[src/rtl/dtc_therm_decoder_if.sv]
// Handshake bundle for the thermometer decoder: an input code stream and a
// decoded level/error result stream, each with valid/ready flow control.
interface dtc_therm_decoder_if #(
    parameter int W  = 9,
    parameter int LW = 4
);
    // A transfer happens on a rising edge where valid && ready. A producer keeps
    // valid and data stable until that transfer, and ready never depends on valid.
    logic          in_valid;
    logic          in_ready;
    logic [W-1:0]  in_code;
    logic          out_valid;
    logic          out_ready;
    logic [LW-1:0] out_level;
    logic          out_err;

    modport master (
        output in_valid, in_code, out_ready,
        input  in_ready, out_valid, out_level, out_err
    );

    modport slave (
        input  in_valid, in_code, out_ready,
        output in_ready, out_valid, out_level, out_err
    );
endinterface

[src/rtl/dtc_therm_decoder.sv]
// Two-stage thermometer-code decoder with bubble detection and a saturating error count.
// Optional DTC_THERM_BUBBLE_CORRECT_EN: malformed codes report their popcount as the level.
module dtc_therm_decoder #(
    parameter int W    = 9,
    parameter int LW   = 4,
    parameter int ERRW = 16
) (
    input  logic                clk,
    input  logic                rst_n,
    dtc_therm_decoder_if.slave  bus,
    input  logic                clr_cnt,
    output logic [ERRW-1:0]     err_cnt
);

    logic            s1_valid_q, s1_valid_d;
    logic [W-1:0]    s1_code_q,  s1_code_d;
    logic            s2_valid_q, s2_valid_d;
    logic [LW-1:0]   s2_level_q, s2_level_d;
    logic            s2_err_q,   s2_err_d;
    logic [ERRW-1:0] err_cnt_q,  err_cnt_d;

    logic            s1_load;
    logic            s2_load;
    logic            out_fire;
    logic [LW-1:0]   dec_level;
    logic            dec_err;
    logic            seen_zero;
`ifdef DTC_THERM_BUBBLE_CORRECT_EN
    logic [LW-1:0]   pop_cnt;
`endif

    // Any 1 above the lowest 0 is a bubble; the level is the run of ones from the LSB.
    always_comb begin
        dec_level = '0;
        dec_err   = 1'b0;
        seen_zero = 1'b0;
        for (int i = 0; i < W; i++) begin
            if (!s1_code_q[i]) begin
                seen_zero = 1'b1;
            end else if (seen_zero) begin
                dec_err = 1'b1;
            end else begin
                dec_level = LW'(i + 1);
            end
        end
`ifdef DTC_THERM_BUBBLE_CORRECT_EN
        pop_cnt = '0;
        for (int i = 0; i < W; i++) begin
            pop_cnt = pop_cnt + LW'(s1_code_q[i]);
        end
        if (dec_err) begin
            dec_level = (pop_cnt > LW'(W)) ? LW'(W) : pop_cnt;
        end
`endif
    end

    assign bus.in_ready = !s1_valid_q || !s2_valid_q || bus.out_ready;
    assign s1_load      = bus.in_valid && bus.in_ready;
    assign s2_load      = s1_valid_q && (!s2_valid_q || bus.out_ready);
    assign out_fire     = s2_valid_q && bus.out_ready;

    always_comb begin
        s1_valid_d = s1_valid_q;
        s1_code_d  = s1_code_q;
        s2_valid_d = s2_valid_q;
        s2_level_d = s2_level_q;
        s2_err_d   = s2_err_q;
        err_cnt_d  = err_cnt_q;

        if (s1_load) begin
            s1_valid_d = 1'b1;
            s1_code_d  = bus.in_code;
        end else if (s2_load) begin
            s1_valid_d = 1'b0;
        end

        if (s2_load) begin
            s2_valid_d = 1'b1;
            s2_level_d = dec_level;
            s2_err_d   = dec_err;
        end else if (out_fire) begin
            s2_valid_d = 1'b0;
        end

        // Clear wins over a same-cycle increment; the count sticks at all-ones.
        if (clr_cnt) begin
            err_cnt_d = '0;
        end else if (out_fire && s2_err_q && (err_cnt_q != {ERRW{1'b1}})) begin
            err_cnt_d = err_cnt_q + 1'b1;
        end
    end

    always_ff @(posedge clk or negedge rst_n) begin
        if (!rst_n) begin
            s1_valid_q <= 1'b0;
            s2_valid_q <= 1'b0;
            s2_level_q <= '0;
            s2_err_q   <= 1'b0;
            err_cnt_q  <= '0;
        end else begin
            s1_valid_q <= s1_valid_d;
            s2_valid_q <= s2_valid_d;
            s2_level_q <= s2_level_d;
            s2_err_q   <= s2_err_d;
            err_cnt_q  <= err_cnt_d;
        end
    end

    // The captured code is qualified by s1_valid_q, so it needs no reset.
    always_ff @(posedge clk) begin
        s1_code_q <= s1_code_d;
    end

    assign bus.out_valid = s2_valid_q;
    assign bus.out_level = s2_level_q;
    assign bus.out_err   = s2_err_q;
    assign err_cnt       = err_cnt_q;

endmodule

[src/flat_wrapper.sv]
// flat-port wrapper written by rule: the top's interface ports become plain ports
module dtc_therm_decoder_flat 
#(
    parameter int W    = 9,
    parameter int LW   = 4,
    parameter int ERRW = 16
)
  (clk, rst_n, clr_cnt, err_cnt, bus_in_valid, bus_in_code, bus_out_ready, bus_in_ready, bus_out_valid, bus_out_level, bus_out_err);
  dtc_therm_decoder_if #(.W(W), .LW(LW)) bus_i ();
  input  logic clk;
  input  logic rst_n;
  input  logic clr_cnt;
  output logic [ERRW-1:0] err_cnt;
  input wire logic [$bits(bus_i.in_valid)-1:0] bus_in_valid;
  input wire logic [$bits(bus_i.in_code)-1:0] bus_in_code;
  input wire logic [$bits(bus_i.out_ready)-1:0] bus_out_ready;
  output wire logic [$bits(bus_i.in_ready)-1:0] bus_in_ready;
  output wire logic [$bits(bus_i.out_valid)-1:0] bus_out_valid;
  output wire logic [$bits(bus_i.out_level)-1:0] bus_out_level;
  output wire logic [$bits(bus_i.out_err)-1:0] bus_out_err;
  assign bus_i.in_valid = bus_in_valid;
  assign bus_i.in_code = bus_in_code;
  assign bus_i.out_ready = bus_out_ready;
  assign bus_in_ready = bus_i.in_ready;
  assign bus_out_valid = bus_i.out_valid;
  assign bus_out_level = bus_i.out_level;
  assign bus_out_err = bus_i.out_err;
  dtc_therm_decoder #(.W(W), .LW(LW), .ERRW(ERRW)) u_core (.clk(clk), .rst_n(rst_n), .bus(bus_i), .clr_cnt(clr_cnt), .err_cnt(err_cnt));
endmodule
[config.mk]
export PLATFORM = ihp-sg13g2
export DESIGN_NAME = dtc_therm_decoder_flat
export DESIGN_NICKNAME = d
export VERILOG_FILES = /design/src/rtl/dtc_therm_decoder_if.sv /design/src/rtl/dtc_therm_decoder.sv /design/src/flat_wrapper.sv
export SDC_FILE = /design/constraint.sdc
export NUM_CORES = 1
export LEC_CHECK = 0
export ABC_AREA = 1
export BUFFER_PORTS_ARGS = -buffer_cell sg13g2_buf_2
export CELL_PAD_IN_SITES_DETAIL_PLACEMENT = 0
export CELL_PAD_IN_SITES_GLOBAL_PLACEMENT = 1
export CORE_MARGIN = 25
export CORE_UTILIZATION = 40
export CTS_CLUSTER_SIZE = 8
export DETAILED_ROUTE_END_ITERATION = 7
export MAX_ROUTING_LAYER = Metal4
export PLACE_DENSITY_LB_ADDON = 0.15
export SETUP_SLACK_MARGIN = 0.2
export SLEW_MARGIN = 30
export SYNTH_ARGS = -nofsm -noshare
export SYNTH_HDL_FRONTEND = slang
export SYNTH_SLANG_ARGS = --single-unit
[constraint.sdc]
create_clock -name clk -period 3.4 [get_ports clk]
set_input_delay 0.17 -clock clk [delete_from_list [all_inputs] [get_ports clk]]
set_output_delay 0.17 -clock clk [all_outputs]
set_load 0.02 [all_outputs]
=== After elaboration in Yosys (flattened, before gate mapping) ===
Index checks and enable logic that the tools add are counted.

* Muxes and demuxes: 46
* Equal/unequal tests: 1
* Reductions and logical operators: 13
* Add/sub/neg operators: 1

{| class="wikitable"
|+ Operators with widths
! operator !! count
|-
| two-way mux 4 bit || 16
|-
| two-way mux 16 bit || 2
|-
| two-way mux 1 bit || 28
|-
| adder 16 x 1 -> 16 bit (second input constant) || 1
|-
| inequality test 16 bit (second input constant) || 1
|-
| nonzero test 2 bit || 3
|-
| logical AND 1 bit || 5
|-
| logical OR 1 bit || 3
|-
| logical NOT 1 bit || 2
|}

* Flip-flop bits (word level): 32
* Bits of input ports: 14

=== Depth between registers and ports, before layout ===
Gate-level depths: netlist of run 1.

* Word-level depth: 17
* Mapped depth: 12

=== Worst setup path after synthesis of run 1 ===
Ideal clock, no wire load.

* Kind: flip-flop to flip-flop
* From: register u_core.err_cnt_q[0] (netlist: u_core.err_cnt[0])
* To: register u_core.err_cnt_q[14] (netlist: u_core.err_cnt[14])
* Required time: 3.281 ns
* Buffers on the path: 1
* Cell stages (with the launch flop): 13
* Arrival time: 1.544 ns
* Setup time: 0.119 ns
* Setup slack: 1.737 ns
* Path through: dfrbpq_1 -> nand2_2 -> nor3_2 -> nand4_1 -> nor3_2 -> nand4_1 -> nor3_2 -> nand3_1 -> nand2_2 -> nand2_2 -> buf_4 -> nand2_1 -> nand2_1

* Word-level cells in the longest chain between the ends: 3
* Elaborated cells on any way between the ends: 6
* Those cells by class: add/sub (1); eq/ne (1); mux (2); reduce/logical (2)

{| class="wikitable"
|+ RTL lines
! what !! RTL line !! RTL
|-
| start, declared || dtc_therm_decoder.sv:20 || <nowiki>logic [ERRW-1:0] err_cnt_q, err_cnt_d;</nowiki>
|-
| start signal, assigned || dtc_therm_decoder.sv:105 || <nowiki>err_cnt_q <= err_cnt_d;</nowiki>
|-
| adder 16 x 1 -> 16 bit or inequality test 16 bit (tied branches) || dtc_therm_decoder.sv:89, dtc_therm_decoder.sv:88 ||
|-
| two-way mux 16 bit or logical AND 1 bit (tied branches) || dtc_therm_decoder.sv:88 || <nowiki>end else if (out_fire && s2_err_q && (err_cnt_q != {ERRW{1'b1}})) begin</nowiki>
|-
| two-way mux 16 bit or nonzero test 2 bit (tied branches) || -- ||
|}

Several ways; a longest one is shown, not always the timed one. The select of a mux whose other input is x is not followed.
A chain may end at the register's enable or synchronous reset.

=== Worst setup path in the final report of run 1 ===
* From: register u_core.err_cnt_q[0] (netlist: u_core.err_cnt[0])
* To: register u_core.err_cnt_q[12] (netlist: u_core.err_cnt[12])

Same word-level chain as after synthesis.

==> metrics.md, run 1 <==
| Metric | Value |
|---|---|
| Status | complete, no violations |
| # diodes | 0 |
| Port-buffer cells | 36 |
| Pre-Repair DR Iteration Count | 4 |
| Total grt overflow | 0 |
| Detailed-route via count | 1389 |
| Min-delay src | bus_out_ready |
| Hold Path Sink | u_core.bus.out_valid |
| Reg2Reg Depth | 12 |
| Worst clock skew | 0.005926 ns |
| Routed WL per cell | 20.65 µm |
| Sequential Power Share | 67.0% |
| TNS Setup | 0 ns |
| PnR worst setup slack | 1.352 ns |
| Avg Inst Size Synth | 14.76 µm² |
| Fin nets | 278 |
| Mapped cell area | 2996 µm² |
| Crit Path Category | flop to flop |
| Worst-Skew Late Latency | 0.22 ns |
| Final Hold Fails | 0 |
| Final Cell Area | 3545 µm² |
| Internal | 0.0006835 W |
| Clock slew at reported path FFs | 0.04 ns |
| Routability cong. | 0.5684 |
| Final wirelength | 5411 µm |
| Commonest non-fill, non-tap cell in the layout | nand2_1 |
| CP startpoint kind | flop |
| Die Area | 18640 µm² |
| Max-slew violations | 0 |
| HPWL Detailed | 4376 µm |
| Chip width | 136.5 µm |
| Post-CTS Setup Bufs | 0 |
| Synth warn | 1 |
| Worst R2R Setup Slack | 1.35 ns |
| Commonest cells after routing, fill and taps aside | nand2_1 (41), buf_2 (36), dfrbpq_1 (32) |
| Clock tree buffer depth | 2 |
| Htree depth | 3 |
| Worst reg2reg path endpoint | u_core.err_cnt[12] |
| Vias per std cell | 5.302 |
| Util after Layout | 49.62% |
| Initial antenna violation count | 0 |
| Synth Instances | 203 |
| Worst r2r src | u_core.err_cnt[0] |
| Largest vdd supply drop | 1.377 mV |
| Final Cycle Share | 60.23% |
| Tightest Pin Transition | 0.2691 ns |
| First-pass GRT wire length | 8676 µm |
| CP max FO | 6 |
| Fmax | 488.3 MHz |
| Switch share | 19.14% |
| Initial core utilization | 41.92% |
| Clock Sinks | 32 |
| Clock Power Share | 21.4% |
| P_leak | 235.7 nW |
| WP data arrival | 2.15 ns |
| Max-fanout violation count | 0 |
| CTS tree | built |
| Fill cell count | 444 |
| CP Capture Type | flop |
| Register area share after synthesis | 52.33% |
| Die Height | 136.5 µm |
| # IOs | 37 |
| Seq cells post-synth | 32 |
| P_sw | 0.0001619 W |
| Hold-critical path depth | 2 |
| Largest net degree at the start of global routing | 9 |
| Synth-to-Final Area Change | 18.35% |
| MaxCap Viol Count | 0 |
| Core ar. | 7145 µm² |
| Hold Path Class | input port to flop |
| Post-layout min period | 2.048 ns |
| Vias in the first global route | 1394 |
| Hold Buf Count CTS | 0 |
| Relative slew margins | 89.27% |
| GRT Overall Usage | 6.074% |
| DP Area | 3415 µm² |
| RSZ-0062 raised after global routing | no |
| # resized after CTS | 0 |
| Yosys cell types | 19 |
| Post-Place Setup Slack | 1.365 ns |
| Tap cell count | 0 |
| Post-route ant nets | 0 |
| Detailed Route Iter0 Violations | 60 |
| Clock Tree Root | buf_4 |
| Worst Path Required | 3.50 ns |
| Logic gate share of total power | 11.6% |
| Std cell rows | 22 |
| Detailed-route DRC error count | 0 |
| Pwr/cell area | 238.5 nW/µm² |
| Ratio of cells with drive above 1 in the final layout | 19.47% |
| Num CTS Buffers | 9 |
| Final setup fails | 0 |
==> metal layers <==
| metal | vias up | global-route usage, % | wire (µm) |
|---|---|---|---|
| Metal1 | 798 | - | - |
| Metal2 | 567 | 11.65 | 3005 |
| Metal3 | 24 | 6.398 | 2312 |
| Metal4 | 0 | 0.07568 | 93 |
| Metal5 | - | - | 0 |
==> kinds of logic (layout without fill, tap and decap cells) <==
| kind of cell | Yosys count | after routing | share of synthesized area (%) |
|---|---|---|---|
| AND/OR/NAND/NOR | 111 | 111 | 31.07 |
| other | 1 | 9 | 0.2423 |
| AO/OA/AOI/OAI | 20 | 20 | 6.057 |
| buffers and inverters | 33 | 84 | 6.663 |
| flip-flops | 32 | 32 | 52.33 |
| multiplexers | 6 | 6 | 3.634 |
==> final cells by class <==
cell class | count | area (µm²) | share of cell area [%]
tie cells | 9 | 65.32 | 1.842
repair buffers | 48 | 413.7 | 11.67
inverters | 27 | 147.0 | 4.145
clock buffers | 9 | 130.6 | 3.685
multi-input cells | 137 | 1221 | 34.44
flip-flops and latches | 32 | 1568 | 44.22
==> worst max-delay path, cell delays in order (launching register included) <==
cell	delay, ns
dfrbpq_1	0.22
nand2_2	0.09
nor3_2	0.13
nand4_1	0.23
nor3_2	0.16
nand4_1	0.24
nor3_2	0.15
nand3_1	0.14
nand2_2	0.09
buf_1	0.16
buf_1	0.18
nand3_1	0.09
nand2_1	0.05
==> Yosys cell counts, drive strengths merged <==
cell    instances  share of area (%)
a21oi           7                2.1
dfrbpq         32                 52
nand3          19                5.8
nand4           4                1.5
nor2b           1               0.30
nand3b          1               0.42
o21ai          13                3.9
nor3           18                6.2
nor2           23                5.6
nor4            1               0.36
nand2          44                 11
inv            27                4.9
mux2            6                3.6
buf             6                1.8
tiehi           1               0.24
==> power by group through the flow <==
stage / sequential [W] / combinational, W / clock [W]
global placement: 0.000571 / 0.0000991 / 0
floorplan: 0.000577 / 0.0000530 / 0
CTS: 0.000567 / 0.000100 / 0.000188
global route: 0.000570 / 0.000111 / 0.000205
detailed placement: 0.000572 / 0.000100 / 0
finish: 0.000566 / 0.0000984 / 0.000181
==> flip-flops by register name, summed over array words and instances (netlist names) <==
register and flops:
u_core.err_cnt 16, u_core.bus.out_level 4, u_core.bus.out_err 1, u_core.s1_valid_q 1, u_core.bus.out_valid 1, u_core.s1_code_q 9
==> per-stage QoR <==
| step | hold WS (ns) | cells | total power [W] |
|---|---|---|---|
| 6_report | 0.1030 | 262 | 0.0008456 |
| 5_1_grt | 0.09067 | 262 | 0.0008865 |
| 4_1_cts | 0.09664 | 262 | 0.0008549 |
| 3_5_place_dp | 0.2903 | 253 | 0.0006719 |
| 3_3_place_gp | 0.2884 | 253 | 0.0006705 |
| 2_1_floorplan | 0.2517 | 211 | 0.0006305 |
==> worst max-delay path by stage <==
stage,slack (ns),endpoint,depth (start not counted),from
2_1_floorplan,1.74,u_core.err_cnt[14],12,u_core.err_cnt[0]
3_3_place_gp,1.47,u_core.err_cnt[13],12,u_core.err_cnt[0]
3_5_place_dp,1.37,u_core.err_cnt[12],12,u_core.err_cnt[0]
4_1_cts,1.35,u_core.err_cnt[12],12,u_core.err_cnt[0]
5_1_grt,1.17,u_core.err_cnt[13],12,u_core.err_cnt[0]
6_report,1.35,u_core.err_cnt[12],12,u_core.err_cnt[0]
No activity file was read; power rests on OpenSTA's default activity.
==> run 2: changes to the inputs <==
--- a/config.mk
+++ b/config.mk
@@ -10,7 +10,7 @@
 export CELL_PAD_IN_SITES_DETAIL_PLACEMENT = 0
 export CELL_PAD_IN_SITES_GLOBAL_PLACEMENT = 1
 export CORE_MARGIN = 25
-export CORE_UTILIZATION = 40
+export CORE_UTILIZATION = 38
 export CTS_CLUSTER_SIZE = 8
 export DETAILED_ROUTE_END_ITERATION = 7
 export MAX_ROUTING_LAYER = Metal4
==> constraint.sdc (replaced) <==
create_clock -name clk -period 1.8 [get_ports clk]
set_input_delay 0.09 -clock clk [delete_from_list [all_inputs] [get_ports clk]]
set_output_delay 0.09 -clock clk [all_outputs]
set_load 0.02 [all_outputs]
==> run 2 against run 1 <==
Net effect:
- utilization barely moved
- setup slack worse by 1.1 ns
- via count is 7.7% higher
- first-iteration DRC count rose by 48%
- clock skew shrank 0.0026 ns
- highest routed layer unchanged
- routed wire length grew 9.4%
- sequential share of layout area decreased by 2.9 points
- hold slack worse by 0.063 ns
- register-to-register slack got worse by 1.1 ns
- critical path depth rose by 1
- clock-buffer cell count grew 7
- cell count is 10% higher
==> metrics.md, run 2 (synthesis results as in run 1) <==
| Metric | Value |
|---|---|
| Status | complete, no violations |
| Vias per std cell | 5.176 |
| Ratio of cells with drive above 1 in the final layout | 23.18% |
| CP Launch Point | u_core.err_cnt[1] |
| Routed WL per cell | 20.49 µm |
| Chip width | 138.8 µm |
| WL Metal2 | 3448 µm |
| Htree depth | 3 |
| Post-route ant nets | 0 |
| Pwr/cell area | 442.2 nW/µm² |
| P_leak | 252.4 nW |
| DP Area | 3466 µm² |
| Die Height | 138.8 µm |
| Largest vdd supply drop | 2.277 mV |
| Routed wl Metal4 | 238 µm |
| Fmax | 661.1 MHz |
| # diodes | 0 |
| Max-slew violations | 0 |
| Relative slew margins | 89.15% |
| Final Cycle Share | 84.04% |
| Fin nets | 298 |
| Port-buffer cells | 36 |
| Clock Tree Root | buf_4 |
| Final Cell Area | 3808 µm² |
| Metal4 GRT Util | 0.3536% |
| Routability cong. | 0.6023 |
| Worst clock skew | 0.003342 ns |
| Commonest cells after routing, fill and taps aside | buf_2 (40), nand2_1 (36), buf_1 (32) |
| Initial core utilization | 39.01% |
| End point of the critical path | u_core.err_cnt[11] |
| Die Area | 19260 µm² |
| CP startpoint kind | flop |
| Detailed-route via count | 1496 |
| HPWL Detailed | 4552 µm |
| Largest register FFs | 16 |
| Tap cell count | 0 |
| CTS tree | built |
| WP data arrival | 1.62 ns |
| Vias in the first global route | 1502 |
| Crit Path Category | flop to flop |
| Core ar. | 7679 µm² |
| Detailed Route Iter0 Violations | 89 |
| Pre-Repair DR Iteration Count | 4 |
| MaxCap Viol Count | 0 |
| Total grt overflow | 0 |
| Worst-Skew Late Latency | 0.22 ns |
| Clock slew at reported path FFs | 0.04 ns |
| Synth-to-Final Area Change | 27.14% |
| GRT Overall Usage | 6.139% |
| Detailed-route DRC error count | 0 |
| Worst reg2reg path endpoint | u_core.err_cnt[11] |
| Fill cell count | 489 |
| Worst R2R Setup Slack | 0.29 ns |
| Clock Sinks | 32 |
| Metal3 routed WL | 2234 µm |
| Tightest Pin Transition | 0.2721 ns |
| Grt peak-use layer | Metal2 |
| Post-layout min period | 1.513 ns |
| TNS Setup | 0 ns |
| Commonest non-fill, non-tap cell in the layout | buf_2 |
| Max-fanout violation count | 0 |
| Metal2 global-route usage | 12.09% |
| Final wirelength | 5921 µm |
| Num CTS Buffers | 9 |
| First-pass GRT wire length | 9338 µm |
| Initial antenna violation count | 0 |
| Reg2Reg Depth | 13 |
| # IOs | 37 |
| Largest net degree at the start of global routing | 9 |
| Clock tree buffer depth | 2 |
| CP max FO | 5 |
| Hold Path Class | input port to flop |
| Worst Path Required | 1.91 ns |
| Final setup fails | 0 |
| Metal3 GRT Util | 6.009% |
| Final Hold Fails | 0 |
| RSZ-0062 raised after global routing | yes |
| Worst r2r src | u_core.err_cnt[1] |
| CP Capture Type | flop |
| Std cell rows | 23 |
-- run 2: worst min path at each step --
stage | depth (start not counted) | end | from
6_report | 3 | u_core.s1_code_q[3] | bus_in_code[3]
5_1_grt | 3 | u_core.s1_code_q[3] | bus_in_code[3]
4_1_cts | 3 | u_core.s1_code_q[3] | bus_in_code[3]
3_5_place_dp | 2 | u_core.bus.out_valid | bus_out_ready
3_3_place_gp | 2 | u_core.bus.out_valid | bus_out_ready
2_1_floorplan | 1 | u_core.bus.out_valid | bus_out_ready
-- run 2: layer usage --
metal | vias to the layer above | part of all wire [%]
Metal5 | - | 0
Metal4 | 0 | 4.0
Metal3 | 27 | 38
Metal2 | 623 | 58
Metal1 | 846 | -
-- run 2: final cells by class --
| cell class | count | area, µm² | share of cell area [%] |
|---|---|---|---|
| clock buffers | 16 | 181.4 | 4.764 |
| multi-input cells | 137 | 1239 | 32.54 |
| tie cells | 9 | 65.32 | 1.715 |
| flip-flops and latches | 32 | 1575 | 41.35 |
| inverters | 27 | 148.8 | 3.907 |
| repair buffers | 68 | 598.8 | 15.72 |
-- run 2: what timing repair did --
action                     CTS  global route
setup buffers                7             8
pin swaps                    5             6
setup endpoints to repair   14            16
gates resized for setup      2             7
cloned                       0             0
hold endpoints to repair     1             0
hold buffers                 1             0
-- run 2: stage by stage --
step | instances | hold WS [ns] | util (%) | setup WS [ns] | total power [W]
2_1_floorplan | 211 | 0.1717 | - | 0.1903 | 0.001193
3_3_place_gp | 257 | 0.2401 | 45.13 | 0.2018 | 0.001274
3_5_place_dp | 257 | 0.2447 | 45.13 | 0.1200 | 0.001275
4_1_cts | 281 | 0.02255 | 48.46 | 0.2163 | 0.001691
5_1_grt | 289 | 0.02142 | 49.60 | 0.1156 | 0.001766
6_report | 289 | 0.04001 | 49.60 | 0.2873 | 0.001684
-- run 2: power breakdown --
group	total (W)	switching [W]	internal, W
Sequential	0.00107	0.0000309	0.00104
Clock	0.000402	0.000176	0.000226
Combinational	0.000213	0.000122	0.0000903
Total	0.00168	0.000329	0.00135
-- run 2: critical path, stage by stage (launching register included) --
cell and delay [ns]:
dfrbpq_2 0.20, nand2_2 0.07, nor3_2 0.09, nand4_1 0.10
buf_2 0.11, nor3_2 0.08, nand4_1 0.15, nor3_2 0.12
nand3_1 0.12, nand2_2 0.08, nand2_2 0.09, buf_4 0.11
nand2_1 0.04, nand2_1 0.05
==> run 3: changes to the inputs <==
==> constraint.sdc (replaced) <==
create_clock -name clk -period 1.3 [get_ports clk]
set_input_delay 0.065 -clock clk [delete_from_list [all_inputs] [get_ports clk]]
set_output_delay 0.065 -clock clk [all_outputs]
set_load 0.02 [all_outputs]
==> run 3 against run 2 <==
Net effect:
- the run now ends with setup timing unresolved
- total power grew 39%
- clock-buffer cell count did not move
- clock power is 43% higher
- critical endpoint is now u_core.err_cnt[0]
- largest power group unchanged
==> metrics.md, run 3 (synthesis results as in run 1) <==
| Metric | Value |
|---|---|
| Status | finished, violations left |
| Failing checks | setup timing |
| Max-fanout violation count | 0 |
| Initial core utilization | 39.01% |
| CP cell instances | nand2_2 > nor3_2 > nand4_1 > nor3_2 > nand4_1 > nor3_2 > nand3_1 > buf_1 > buf_1 > buf_1 > buf_1 > nand4_1 > nand2_1 |
| Final Hold Fails | 0 |
| Vias per std cell | 5.074 |
| Std cell rows | 23 |
| RSZ-0062 raised after global routing | yes |
| Final setup fails | 16 |
| Routability cong. | 0.6087 |
| Hold Path Sink | u_core.s1_code_q[7] |
| Most frequent cell on the critical path | buf_1 |
| Synth-to-Final Area Change | 30.77% |
| Pre-Repair DR Iteration Count | 4 |
| Min-delay src | bus_in_code[7] |
| Register area | 1575 µm² |
| Reg2Reg Depth | 13 |
| WP data arrival | 1.65 ns |
| Crit Path Category | flop to flop |
| CP top delay family | simple AND/OR/NAND/NOR gates |
| WHS | 0.01450 ns |
| Routed WL per cell | 20.69 µm |
| Hold-critical path depth | 3 |
| Worst-Skew Late Latency | 0.23 ns |
| Htree depth | 3 |
| Largest register FFs | 16 |
| Post-route ant nets | 0 |
| Die Area | 19260 µm² |
| Hold Path Class | input port to flop |
| Vias in the first global route | 1592 |
| GRT Overall Usage | 6.454% |
| Worst clock skew | 0.006500 ns |
| Largest vdd supply drop | 5.542 mV |
| Final Cell Area | 3917 µm² |
| Worst Path Required | 1.41 ns |
| Num CTS Buffers | 9 |
| Pwr Total | 0.002346 W |
| Worst R2R Setup Slack | -0.23 ns |
| Finished Layout Cells | 298 |
| Tightest Pin Transition | 0.2908 ns |
| Clock Tree Root | buf_4 |
| Initial antenna violation count | 0 |
| Max-slew violations | 0 |
| Clock tree buffer depth | 2 |
| Fill cell count | 473 |
| Die Height | 138.8 µm |
| DP Area | 3589 µm² |
| Tap cell count | 0 |
| Largest net degree at the start of global routing | 9 |
| Detailed-route DRC error count | 0 |
| CP max FO | 2 |
| CP bufs+invs | 4 |
| Util after Layout | 51.02% |
| Fin nets | 307 |
| Worst r2r src | u_core.err_cnt[0] |
| MaxCap Viol Count | 0 |
| Placed Cells | 273 |
| # diodes | 0 |
| Worst reg2reg path endpoint | u_core.err_cnt[0] |
| Post-layout min period | 1.534 ns |
| Port-buffer cells | 36 |
| CTS tree | built |
| Total grt overflow | 0 |
| Chip width | 138.8 µm |
| Pwr/cell area | 598.9 nW/µm² |
| PnR worst setup slack | -0.2341 ns |
| P_leak | 248.4 nW |
| Relative slew margins | 88.40% |
| Area of the multi-input gates | 1257 µm² |
| Final wirelength | 6166 µm |
| HPWL Detailed | 4735 µm |
| CP Capture Type | flop |
| Clock slew at reported path FFs | 0.04 ns |
| Commonest non-fill, non-tap cell in the layout | buf_2 |
| # IOs | 37 |
| Core ar. | 7679 µm² |
| CP max-delay cell | dfrbpq_2 |
| Detailed Route Iter0 Violations | 119 |
| Commonest cells after routing, fill and taps aside | buf_2 (41), buf_1 (37), nand2_1 (34) |
| Ratio of cells with drive above 1 in the final layout | 23.83% |
| Largest stage delay, worst path | 0.19 ns |
| First-pass GRT wire length | 9820 µm |
| Detailed-route via count | 1512 |
| Final Cycle Share | 118.0% |
| CP startpoint kind | flop |
| Fmax | 651.9 MHz |
| Clock Sinks | 32 |
run 3: cell count changes in the layout (fill, tap and decap cells not counted), moves of 2 or more:
cell / previous run / this run
nand2_2: 8 / 10
dlygate4sd3_1: 1 / 3
buf_1: 32 / 37
nand2_1: 36 / 34
run 3: power breakdown:
group / total [W] / switching (W) / internal (W)
combinational: 0.000296 / 0.000169 / 0.000127
sequential: 0.00148 / 0.0000410 / 0.00144
clock: 0.000573 / 0.000259 / 0.000313
run 3: final cells by class:
cell class                 instances  area share, %
clock buffer                      16          4.632
inverter                          27          3.752
multi-input combinational        137          32.10
sequential                        32          40.20
tie                                9          1.667
timing repair buffer              77          17.65
run 3: repair_timing:
| item | in CTS | in global routing |
|---|---|---|
| endpoints found under the setup margin | 16 | 21 |
| hold buffers | 1 | 2 |
| setup buffers | 4 | 2 |
| pin swaps | 0 | 1 |
| resized for setup | 4 | 7 |
| hold endpoints to repair | 1 | 2 |
run 3: how the worst max path moves through the flow:
stage	startpoint	slack [ns]	cells after the start	to
6_report	u_core.err_cnt[0]	-0.23	13	u_core.err_cnt[0]
5_1_grt	u_core.err_cnt[0]	-0.42	12	u_core.err_cnt[1]
4_1_cts	u_core.err_cnt[0]	-0.19	12	u_core.err_cnt[1]
3_5_place_dp	u_core.err_cnt[0]	-0.17	11	u_core.err_cnt[11]
3_3_place_gp	u_core.err_cnt[0]	-0.12	12	u_core.err_cnt[12]
2_1_floorplan	u_core.err_cnt[0]	-0.31	12	u_core.err_cnt[14]
run 3: layer usage:
layer	vias up	global-route usage [%]	routed length (µm)
Metal4	0	0.1650	178
Metal1	864	-	-
Metal2	626	12.23	3500
Metal3	22	6.845	2487
Metal5	-	-	0
run 3: through the flow:
step                      TNS (ns)  setup slack, ns
final                       -3.270          -0.2341
after detailed placement    -2.366          -0.1748
after global routing        -6.261          -0.4187
after floorplan             -4.299          -0.3097
after CTS                   -2.628          -0.1901
after global placement      -1.592          -0.1216
run 3: tightest hold or removal path: stages:
cell     delay [ns]
buf_2          0.05
nor2_1         0.03
a21oi_1        0.03
